File: src/rtl/fetch_pkg.sv
// ---------------------------------------------------------------------------
// fetch_pkg
// Shared types and constants for the instruction-fetch slice.
//   XLEN          : datapath / address width
//   PC_STEP       : byte increment between sequential fetches
//   fetch_state_e : fetch sequencer states
//                   IDLE - may issue a request
//                   WAIT - request accepted, response pending
//                   DROP - response pending but belongs to a flushed stream
//   fetch_entry_t : one buffered instruction with the PC it was fetched from
// ---------------------------------------------------------------------------
package fetch_pkg;

   localparam int XLEN = 32;
   localparam logic [XLEN-1:0] PC_STEP = 32'd4;

   typedef enum logic [1:0] {
      IDLE = 2'd0,
      WAIT = 2'd1,
      DROP = 2'd2
   } fetch_state_e;

   typedef struct packed {
      logic [XLEN-1:0] instr;
      logic [XLEN-1:0] pc;
   } fetch_entry_t;

endpackage

File: src/rtl/fetch_if.sv
// ---------------------------------------------------------------------------
// fetch_if
// Bundles the two handshakes of the fetch unit.
//   Instruction memory side : imem_req/imem_addr (to memory),
//                             imem_gnt/imem_rvalid/imem_rdata (from memory)
//   Decode side             : out_valid/out_instr/out_pc (to decode),
//                             out_ready (from decode)
// Modports:
//   master - the fetch unit
//   slave  - the environment (instruction memory plus decode stage)
// ---------------------------------------------------------------------------
interface fetch_if;
   import fetch_pkg::*;

   logic            imem_req;
   logic [XLEN-1:0] imem_addr;
   logic            imem_gnt;
   logic            imem_rvalid;
   logic [XLEN-1:0] imem_rdata;

   logic            out_valid;
   logic [XLEN-1:0] out_instr;
   logic [XLEN-1:0] out_pc;
   logic            out_ready;

   modport master (
      output imem_req, imem_addr, out_valid, out_instr, out_pc,
      input  imem_gnt, imem_rvalid, imem_rdata, out_ready
   );

   modport slave (
      input  imem_req, imem_addr, out_valid, out_instr, out_pc,
      output imem_gnt, imem_rvalid, imem_rdata, out_ready
   );

endinterface

File: src/rtl/fetch_fifo.sv
// ---------------------------------------------------------------------------
// fetch_fifo
// DEPTH-entry synchronous FIFO of {instr, pc} entries between fetch and decode.
//   clk, rst    : clock, synchronous active-low reset
//   flush       : empties the FIFO; dominates push and pop in the same cycle
//   push        : write push_data at the tail (caller guarantees a free slot)
//   push_data   : entry to write
//   pop         : drop the head entry (ignored while empty)
//   count       : number of valid entries, 0..DEPTH
//   head_valid  : FIFO not empty
//   head        : head entry, all-zero while empty
// DEPTH must be a power of two so the pointers wrap naturally.
// ---------------------------------------------------------------------------
module fetch_fifo
   import fetch_pkg::*;
#(
   parameter int DEPTH = 2,
   localparam int AW = $clog2(DEPTH),
   localparam int CW = AW + 1
) (
   input  logic         clk,
   input  logic         rst,
   input  logic         flush,
   input  logic         push,
   input  fetch_entry_t push_data,
   input  logic         pop,
   output logic [CW-1:0] count,
   output logic         head_valid,
   output fetch_entry_t head
);

   fetch_entry_t  mem [DEPTH];
   logic [AW-1:0] wr_ptr;
   logic [AW-1:0] rd_ptr;
   logic          do_pop;

   assign head_valid = (count != '0);
   assign do_pop     = pop && head_valid;

   // NOTE: sequential state uses non-blocking assignments so every register
   // samples pre-edge values regardless of statement order.
   always_ff @(posedge clk) begin
      if (!rst || flush) begin
         wr_ptr <= '0;
         rd_ptr <= '0;
         count  <= '0;
      end else begin
         if (push)   wr_ptr <= wr_ptr + AW'(1);
         if (do_pop) rd_ptr <= rd_ptr + AW'(1);
         if (push && !do_pop)      count <= count + CW'(1);
         else if (!push && do_pop) count <= count - CW'(1);
      end
   end

   // NOTE: the storage array is deliberately not reset; only the pointers
   // and count are, and the head is masked to zero while the FIFO is empty.
   always_ff @(posedge clk) begin
      if (push) mem[wr_ptr] <= push_data;
   end

   assign head = head_valid ? mem[rd_ptr] : '0;

endmodule

File: src/rtl/fetch_unit.sv
// ---------------------------------------------------------------------------
// fetch_unit
// Instruction-fetch sequencer. Holds the fetch PC, issues one word request at
// a time to instruction memory (req/gnt/rvalid), and buffers returned
// instructions with their PCs toward decode. A redirect flushes buffered and
// in-flight fetches and restarts fetching at the target.
//   clk, rst     : clock, synchronous active-low reset
//   bus          : fetch_if.master (imem request/response and decode output)
//   redirect     : taken branch/jump, load redirect_pc this cycle
//   redirect_pc  : redirect target
//   misalign     : misaligned-redirect trap flag
// Parameters: RESET_PC (fetch PC after reset), DEPTH (FIFO entries, pow2 >= 2)
// Optional feature macro FETCH_MISALIGN_TRAP_EN:
//   defined   - a misaligned redirect raises misalign and halts fetching until
//               the next aligned redirect or reset
//   undefined - redirect_pc[1:0] is forced to zero and misalign is tied low
// ---------------------------------------------------------------------------
module fetch_unit
   import fetch_pkg::*;
#(
   parameter logic [XLEN-1:0] RESET_PC = 32'h0000_0000,
   parameter int              DEPTH    = 2
) (
   input  logic            clk,
   input  logic            rst,
   fetch_if.master         bus,
   input  logic            redirect,
   input  logic [XLEN-1:0] redirect_pc,
   output logic            misalign
);

   localparam int CW = $clog2(DEPTH) + 1;

   fetch_state_e    state;
   fetch_state_e    next_state;
   logic [XLEN-1:0] pc;
   logic [XLEN-1:0] req_pc;
   logic [XLEN-1:0] target_pc;
   logic [CW-1:0]   count;
   logic            halt;
   logic            grant;
   logic            push;
   logic            pop;
   logic            head_valid;
   fetch_entry_t    push_entry;
   fetch_entry_t    head;

`ifdef FETCH_MISALIGN_TRAP_EN
   always_ff @(posedge clk) begin
      if (!rst)          halt <= 1'b0;
      else if (redirect) halt <= (redirect_pc[1:0] != 2'b00);
   end
   assign target_pc = redirect_pc;
`else
   logic unused_redirect_lsbs;
   assign unused_redirect_lsbs = ^redirect_pc[1:0];
   assign halt      = 1'b0;
   assign target_pc = {redirect_pc[XLEN-1:2], 2'b00};
`endif

   assign misalign = halt;

   // Credit rule: only request when the FIFO can absorb the response.
   assign bus.imem_req  = (state == IDLE) && rst && !halt && (count < CW'(DEPTH));
   assign bus.imem_addr = pc;
   assign grant         = bus.imem_req && bus.imem_gnt;

   // A redirect flushes the FIFO, so push and pop in that cycle are void.
   assign push       = (state == WAIT) && bus.imem_rvalid && !redirect;
   assign pop        = head_valid && bus.out_ready && !redirect;
   assign push_entry = '{instr: bus.imem_rdata, pc: req_pc};

   // NOTE: next_state gets a default before any branch so no path leaves it
   // unassigned, which would otherwise infer a latch.
   always_comb begin
      next_state = state;
      unique case (state)
         IDLE:    if (grant)            next_state = WAIT;
         WAIT:    if (bus.imem_rvalid)  next_state = IDLE;
         DROP:    if (bus.imem_rvalid)  next_state = IDLE;
         default:                       next_state = IDLE;
      endcase
      // Any request still unanswered after a redirect belongs to the old
      // stream; its response must be swallowed in DROP.
      if (redirect) begin
         if (((state != IDLE) && !bus.imem_rvalid) || grant) next_state = DROP;
         else                                               next_state = IDLE;
      end
   end

   always_ff @(posedge clk) begin
      if (!rst) begin
         state  <= IDLE;
         pc     <= RESET_PC;
         req_pc <= '0;
      end else begin
         state <= next_state;
         if (redirect) begin
            pc <= target_pc;
         end else if (grant) begin
            pc     <= pc + PC_STEP;
            req_pc <= pc;
         end
      end
   end

   fetch_fifo #(.DEPTH(DEPTH)) u_fifo (
      .clk        (clk),
      .rst        (rst),
      .flush      (redirect),
      .push       (push),
      .push_data  (push_entry),
      .pop        (pop),
      .count      (count),
      .head_valid (head_valid),
      .head       (head)
   );

   assign bus.out_valid = head_valid;
   assign bus.out_instr = head.instr;
   assign bus.out_pc    = head.pc;

endmodule

File: src/flat_wrapper.sv
// flat-port wrapper written by rule: the top's interface ports become plain ports
module fetch_unit_flat import fetch_pkg::*;
#(
   parameter logic [XLEN-1:0] RESET_PC = 32'h0000_0000,
   parameter int              DEPTH    = 2
)
  (clk, rst, redirect, redirect_pc, misalign, bus_imem_req, bus_imem_addr, bus_out_valid, bus_out_instr, bus_out_pc, bus_imem_gnt, bus_imem_rvalid, bus_imem_rdata, bus_out_ready);
  fetch_if bus_i ();
  input  logic clk;
  input  logic rst;
  input  logic redirect;
  input  logic [XLEN-1:0] redirect_pc;
  output logic misalign;
  output wire logic [$bits(bus_i.imem_req)-1:0] bus_imem_req;
  output wire logic [$bits(bus_i.imem_addr)-1:0] bus_imem_addr;
  output wire logic [$bits(bus_i.out_valid)-1:0] bus_out_valid;
  output wire logic [$bits(bus_i.out_instr)-1:0] bus_out_instr;
  output wire logic [$bits(bus_i.out_pc)-1:0] bus_out_pc;
  input wire logic [$bits(bus_i.imem_gnt)-1:0] bus_imem_gnt;
  input wire logic [$bits(bus_i.imem_rvalid)-1:0] bus_imem_rvalid;
  input wire logic [$bits(bus_i.imem_rdata)-1:0] bus_imem_rdata;
  input wire logic [$bits(bus_i.out_ready)-1:0] bus_out_ready;
  assign bus_imem_req = bus_i.imem_req;
  assign bus_imem_addr = bus_i.imem_addr;
  assign bus_out_valid = bus_i.out_valid;
  assign bus_out_instr = bus_i.out_instr;
  assign bus_out_pc = bus_i.out_pc;
  assign bus_i.imem_gnt = bus_imem_gnt;
  assign bus_i.imem_rvalid = bus_imem_rvalid;
  assign bus_i.imem_rdata = bus_imem_rdata;
  assign bus_i.out_ready = bus_out_ready;
  fetch_unit #(.RESET_PC(RESET_PC), .DEPTH(DEPTH)) u_core (.clk(clk), .rst(rst), .bus(bus_i), .redirect(redirect), .redirect_pc(redirect_pc), .misalign(misalign));
endmodule
File: config.mk
export PLATFORM = asap7
export DESIGN_NAME = fetch_unit_flat
export DESIGN_NICKNAME = d
export VERILOG_FILES = /design/src/rtl/fetch_pkg.sv /design/src/rtl/fetch_if.sv /design/src/rtl/fetch_fifo.sv /design/src/rtl/fetch_unit.sv /design/src/flat_wrapper.sv
export SDC_FILE = /design/constraint.sdc
export NUM_CORES = 1
export LEC_CHECK = 0
export ABC_AREA = 1
export BUFFER_PORTS_ARGS = -buffer_cell BUFx2_ASAP7_75t_R
export CAP_MARGIN = 40
export CORE_ASPECT_RATIO = 1.5
export CORE_MARGIN = 3
export CORE_UTILIZATION = 58
export CORNER = TC
export CTS_BUF_LIST = BUFx8_ASAP7_75t_R BUFx16f_ASAP7_75t_R
export CTS_CLUSTER_DIAMETER = 40
export DETAILED_ROUTE_END_ITERATION = 8
export HOLD_SLACK_MARGIN = 8.0
export PLACE_DENSITY = 0.82
export SYNTH_ARGS = -nofsm -noshare
export SYNTH_HDL_FRONTEND = slang
export SYNTH_SLANG_ARGS = --single-unit
File: constraint.sdc
# times in ps, capacitances in fF
create_clock -name clk -period 360 [get_ports clk]
set_input_delay 36 -clock clk [delete_from_list [all_inputs] [get_ports clk]]
set_output_delay 36 -clock clk [all_outputs]
set_load 10 [all_outputs]
### Word-level counts from Yosys, hierarchy flattened

Memories as Yosys holds them, arrays and structs flattened. A register that Yosys moved wholly into a read port is not among the register bits.
Index checks and enable logic that the tools add are counted.

| cells by class | value |
|---|---|
| $add $sub $neg | 5 |
| eq/ne operators | 4 |
| order comparisons | 1 |
| bitwise operators | 2 |
| mux-type cells | 14 |
| reductions and logical operators | 27 |

Operators with widths:

| operator | number |
|---|---|
| $mux W32 | 2 |
| $mux W64 | 1 |
| $add A32 B3 Y32 const B | 1 |
| $mux W2 | 6 |
| $logic_and A1 B1 Y1 | 11 |
| $reduce_bool A2 Y1 | 4 |
| $logic_not A1 Y1 | 5 |
| $mux W1 | 4 |
| $pmux W2 S2 | 1 |
| $reduce_and A2 Y1 | 2 |
| $reduce_or A2 Y1 | 2 |
| $ne A3 B1 Y1 const B | 1 |
| $ne A3 B2 Y1 const B | 1 |
| $add A1 B1 Y1 const B | 2 |
| $add A2 B1 Y2 const B | 1 |
| $eq A2 B1 Y1 const B | 1 |
| $eq A2 B2 Y1 const B | 1 |
| $logic_not A2 Y1 | 1 |
| $logic_or A1 B1 Y1 | 2 |
| $lt A2 B2 Y1 const B | 1 |
| $not A1 Y1 | 2 |
| $sub A2 B1 Y2 const B | 1 |

| word-level totals | value |
|---|---|
| bits in registers | 70 |
| bits in writable memories | 128 |
| logic and storage cells | 61 |
| output and inout port bits | 99 |
| input port bits | 70 |
| memories | 1 |

Memory list:

| name | depth | bits a word | rd ports | clocked after Yosys merged registers in | wr ports | line | text |
|---|---|---|---|---|---|---|---|
| u_core.u_fifo.mem | 2 | 64 | 1 | 1 | 1 | fetch_fifo.sv:32 | `fetch_entry_t mem [DEPTH];` |

### Depth between registers and ports, before layout

| logic depth | value |
|---|---|
| word-level depth | 7 |
| gate-level depth with buffers | 10 |

### Hierarchy

Synthesis repeated with hierarchy kept, for this count alone.

| second synthesis, totals | value |
|---|---|
| cells, all modules | 1154 |
| area, all modules | 144.488 sq um |

By module, submodules not included:

| module | instances | sequential area each (sq um) | area an instance (sq um) | cells each |
|---|---|---|---|---|
| fetch_fifo | 1 | 38.783 | 85.789 | 656 |
| fetch_unit | 1 | 18.079 | 58.699 | 498 |

### Worst setup path after synthesis

Ideal clock, no wire load.

| path | value |
|---|---|
| kind | reg2reg |
| from | register u_core.state[1] |
| to | register u_core.pc[27] (netlist: u_core.bus.imem_addr[27]) |
| clock period less this slack | 294.9 ps |
| setup slack | 65.1 ps |
| cell stages (with the launch flop) | 9 |
| library setup time | 21.5 ps |
| data arrival time | 273.4 ps |
| required time | 338.5 ps |
| path buffers | 1 |
| cells stage by stage | DFFHQNx1 -> NAND2x1 -> NOR2x2 -> AOI21x1 -> INVx2 -> BUFx3 -> OAI21x1 -> AOI21x1 -> AOI21x1 |

| between the ends | value |
|---|---|
| cells in the longest elaborated chain, start to end | 5 |

Ends and longest elaborated chain:

| element | line | text |
|---|---|---|
| start, declared | fetch_unit.sv:34 | `fetch_state_e state;` |
| start signal, assigned | fetch_unit.sv:97 | `state <= next_state;` |
| $logic_not A2 Y1 | fetch_unit.sv:64 | `assign bus.imem_req = (state == IDLE) && rst && !halt && (count < CW'(DEPTH));` |
| $logic_and A1 B1 Y1 (2 in series) | fetch_unit.sv:64 |  |
| net bus_imem_req | flat_wrapper.sv:14 | `output wire logic [$bits(bus_i.imem_req)-1:0] bus_imem_req;` |
| $logic_and A1 B1 Y1 | fetch_unit.sv:66 | `assign grant = bus.imem_req && bus.imem_gnt;` |
| $reduce_bool A2 Y1 (no line) | n/a |  |
| end signal, assigned | fetch_unit.sv:99 | `pc <= target_pc;` |
| end signal, assigned | fetch_unit.sv:101 | `pc <= pc + PC_STEP;` |
| end, declared | fetch_unit.sv:36 | `logic [XLEN-1:0] pc;` |

The timed path passes the listed nets, and every way through them passes these cells.
A chain may end at the register's enable or synchronous reset.

### Final worst setup path

| path | value |
|---|---|
| from | register u_core.state[0] |
| to | memory u_core.u_fifo.mem[1][54] (netlist bit) |

| between the ends | value |
|---|---|
| cells in the longest elaborated chain, start to end | 5 |

Ends and longest elaborated chain:

| element | line | text |
|---|---|---|
| $eq A2 B1 Y1 | fetch_unit.sv:69 | `assign push = (state == WAIT) && bus.imem_rvalid && !redirect;` |
| $logic_and A1 B1 Y1 (2 in series) | fetch_unit.sv:69 |  |
| $mux W1 | fetch_fifo.sv:58 | `if (push) mem[wr_ptr] <= push_data;` |
| $mux W1 (not written as such) | fetch_fifo.sv:58 |  |
| end, declared | fetch_fifo.sv:32 |  |

Every way passes these cells.

==> results.sh <==
export IMPL_pre_cts_ws_ps=35.47
export IMPL_insertion_delay_ps=80
export IMPL_antenna_left=0
export IMPL_worstPathRequired_ps=422
export IMPL_switching_share=0.2585
export IMPL_wl_m2_um=1026
export IMPL_root_buffer="BUFx8"
export IMPL_nets=1414
export IMPL_setup_slack_ps=1.397
export IMPL_die_h_um=25.10
export IMPL_seq_power_share=0.460
export IMPL_max_freq_mhz=2789
export IMPL_crit_type="reg -> reg"
export IMPL_layout_commonest_cell="BUFx2"
export IMPL_grt_max_degree=86
export IMPL_gr_total_overflow=0
export IMPL_end_kind="flip-flop"
export IMPL_start_kind="flip-flop"
export IMPL_io_pins=169
export IMPL_wl_um=2940
export IMPL_portBuffers=161
export IMPL_antenna_cells=0
export IMPL_r2r_start="u_core.state[0]"
export IMPL_ys_types=33
export IMPL_dp_hpwl_um=2135
export IMPL_r2r_end="u_core.u_fifo.mem[1][54]"
export IMPL_cts_buffers=17
export IMPL_max_slew_margin=0.3751
export IMPL_grt_pass1_vias=9276
export IMPL_worst_slew_pin_slew_ps=200.0
export IMPL_grt_pass1_wl_um=4590
export IMPL_rows=69
export IMPL_grt_use_total=0.07489
export IMPL_fin_crit_sh=0.9961
export IMPL_hp_start="redirect_pc[19]"
export IMPL_reg2reg_slack_ps=1
export IMPL_leakage_nw=155.4
export IMPL_synth_seq_area_share=0.3950
export IMPL_p_per_area_nw_per_um2=10350
export IMPL_cts_htree_levels=4
export IMPL_gp_congestion=0.5335
export IMPL_clk_pin_slew_ps=15
export IMPL_slowest_delay_ps=70
export IMPL_dieArea_um2=470.0
export IMPL_switchingPower_uw=447.0
export IMPL_layout_drive_gt1_share=0.4053
export IMPL_cts_buffer_depth=2
export IMPL_fin_worst_skew_ps=6.935
export IMPL_worstPathArrival_ps=421
export IMPL_syn_cell_area_um2=141.0
export IMPL_rsz0062_at_grt="no"
export IMPL_path_cells="INVx1 -> AND4x1 -> INVx3 -> OR2x2 -> BUFx10 -> NAND2x1 -> OA21x2"
export IMPL_setup_tns_ps=0
export IMPL_total_power_mw=1.730
export IMPL_hold_path_class="in -> reg"
export IMPL_via_count=9743
export IMPL_clock_power_share=0.374
export IMPL_numClockSinks=191
export IMPL_core_area_um2=236.4
export IMPL_critPathLaunch="u_core.state[0]"
export IMPL_irDropWorstVdd_mv=4.611
export IMPL_hold_path_cell_count=6
export IMPL_routed_wl_m3_um=1444
export IMPL_yosysWarnings=1
export IMPL_hold_end="u_core.bus.imem_addr[19]"
export IMPL_synth_area_per_cell_um2=0.1269
export IMPL_wl_m4_um=372
export IMPL_final_cell_mix="BUFx2 (263), NAND2x1 (212), DFFHQNx1 (190)"
export IMPL_pwr_share_comb=0.165
export IMPL_synth_ff_latch_count=191
export IMPL_run_status="finished clean"
export IMPL_drc=0
export IMPL_dr_pass1_iters=4
export IMPL_cap_violations=0
export IMPL_maxSlewViolCount=0
export IMPL_wl_per_cell_um=1.967
export IMPL_period_needed_ps=358.6
export IMPL_fillers=1231
export IMPL_path_max_fanout=85
export IMPL_synth_ff_type="DFFHQNx1"
export IMPL_r2r_cells=7
export IMPL_drt_initial_drc_count=187
export IMPL_design_area_um2=167.1
export IMPL_cpMaxStageDelayCell="AND4x1"
export IMPL_ys_async_sr_fraction=0
export IMPL_p_int_mw=1.282
export IMPL_finalSetupViolations=0
export IMPL_hold_viol=0
export IMPL_cts_tree="built"
export IMPL_start_util=0.5964
export IMPL_area_growth_pct=18.52
export IMPL_via_per_inst=6.517
export IMPL_die_width_um=18.73
export IMPL_syn_inst=1111
export IMPL_dpl_cell_area_um2=151.2
-- worst max-delay path: cells and delay by family, from the launching register on --
family	cells	cell delay (ps)
simple gates	3	135
compound gates	1	28
buf+inv	3	65
flops	1	56
-- kinds of logic (layout without fill, tap and decap cells) --
| kind of cell | Yosys count | after routing | synth area share |
|---|---|---|---|
| AO/OA/AOI/OAI | 344 | 344 | 0.2714 |
| XOR/XNOR | 6 | 6 | 0.006825 |
| buffers and inverters | 207 | 449 | 0.09411 |
| flip-flops | 191 | 191 | 0.3950 |
| other | 1 | 5 | 0.0003102 |
| AND/OR/NAND/NOR | 362 | 362 | 0.2324 |
-- sequential cells by signal, summed over array words and instances (netlist names), named ones only --
signal                flops
u_core.bus.imem_addr     30
u_core.req_pc            30
u_core.state              2
u_core.u_fifo.count       2
u_core.u_fifo.mem       124
u_core.u_fifo.rd_ptr      1
u_core.u_fifo.wr_ptr      1
-- layer usage --
| metal | up-vias | share of wire | global-route usage |
|---|---|---|---|
| M1 | 4054 | - | - |
| M2 | 5140 | 0.35 | 0.1506 |
| M3 | 459 | 0.49 | 0.1532 |
| M4 | 90 | 0.13 | 0.03942 |
| M5 | 0 | 0.033 | 0.02097 |
| M6 | 0 | 0 | 0 |
| M7 | - | 0 | 0 |
-- cells in the mapped netlist (all sizes together) (7+ instances only) --
| library cell | number | share of area |
|---|---|---|
| AND2 | 7 | 0.0043 |
| DFFHQN | 191 | 0.40 |
| INV | 126 | 0.040 |
| OA21 | 120 | 0.087 |
| NAND3 | 9 | 0.010 |
| BUF | 81 | 0.054 |
| AOI211 | 10 | 0.012 |
| AO21 | 48 | 0.032 |
| OAI21 | 38 | 0.031 |
| AOI21 | 51 | 0.042 |
| NOR2 | 115 | 0.072 |
| OA211 | 63 | 0.052 |
| NAND2 | 214 | 0.13 |
| AOI22 | 14 | 0.014 |
-- repair_timing --
item	4_1_cts	5_1_grt
pin swaps	0	4
resized for setup	1	10
setup buffers	0	3
endpoints found under the hold margin	96	1
hold buffers	110	1
setup endpoints to repair	39	43
-- metrics by stage --
| step | cells | hold WS, ps | utilization |
|---|---|---|---|
| 2_1_floorplan | 1115 | 44.11 | - |
| 3_3_place_gp | 1349 | 58.08 | 0.6397 |
| 3_5_place_dp | 1349 | 58.77 | 0.6397 |
| 4_1_cts | 1491 | 8.047 | 0.7047 |
| 5_1_grt | 1495 | 8.684 | 0.7068 |
| 6_report | 1495 | 10.74 | 0.7068 |
-- cell type report --
class                           count  area (um^2)  share of cell area
Multi-Input combinational cell    712        71.98              0.4308
Sequential cell                   191        55.72              0.3335
Timing Repair Buffer              291        22.23              0.1331
Clock buffer                       23        6.648             0.03979
Inverter                          126        5.628             0.03368
Tap cell                          138        4.024             0.02408
Clock inverter                      9       0.6415            0.003839
Tie cell                            5       0.2187            0.001309
-- worst max-delay path by stage --
stage / slack (ps) / endpoint / cells past startpoint
finish: 1 / u_core.u_fifo.mem[1][54] / 7
global route: 1 / bus_out_instr[7] / 5
CTS: 2 / bus_out_pc[11] / 4
detailed placement: 35 / u_core.u_fifo.mem[1][35] / 8
global placement: 39 / u_core.u_fifo.mem[1][38] / 8
floorplan: 65 / u_core.bus.imem_addr[27] / 8
-- power groups by stage --
stage	Sequential [mW]	Combinational, mW	Clock, mW
2_1_floorplan	0.806	0.232	0
3_3_place_gp	0.812	0.262	0
3_5_place_dp	0.813	0.265	0
4_1_cts	0.796	0.287	0.654
5_1_grt	0.799	0.301	0.671
6_report	0.796	0.286	0.648
No activity file was read; power rests on OpenSTA's default activity.
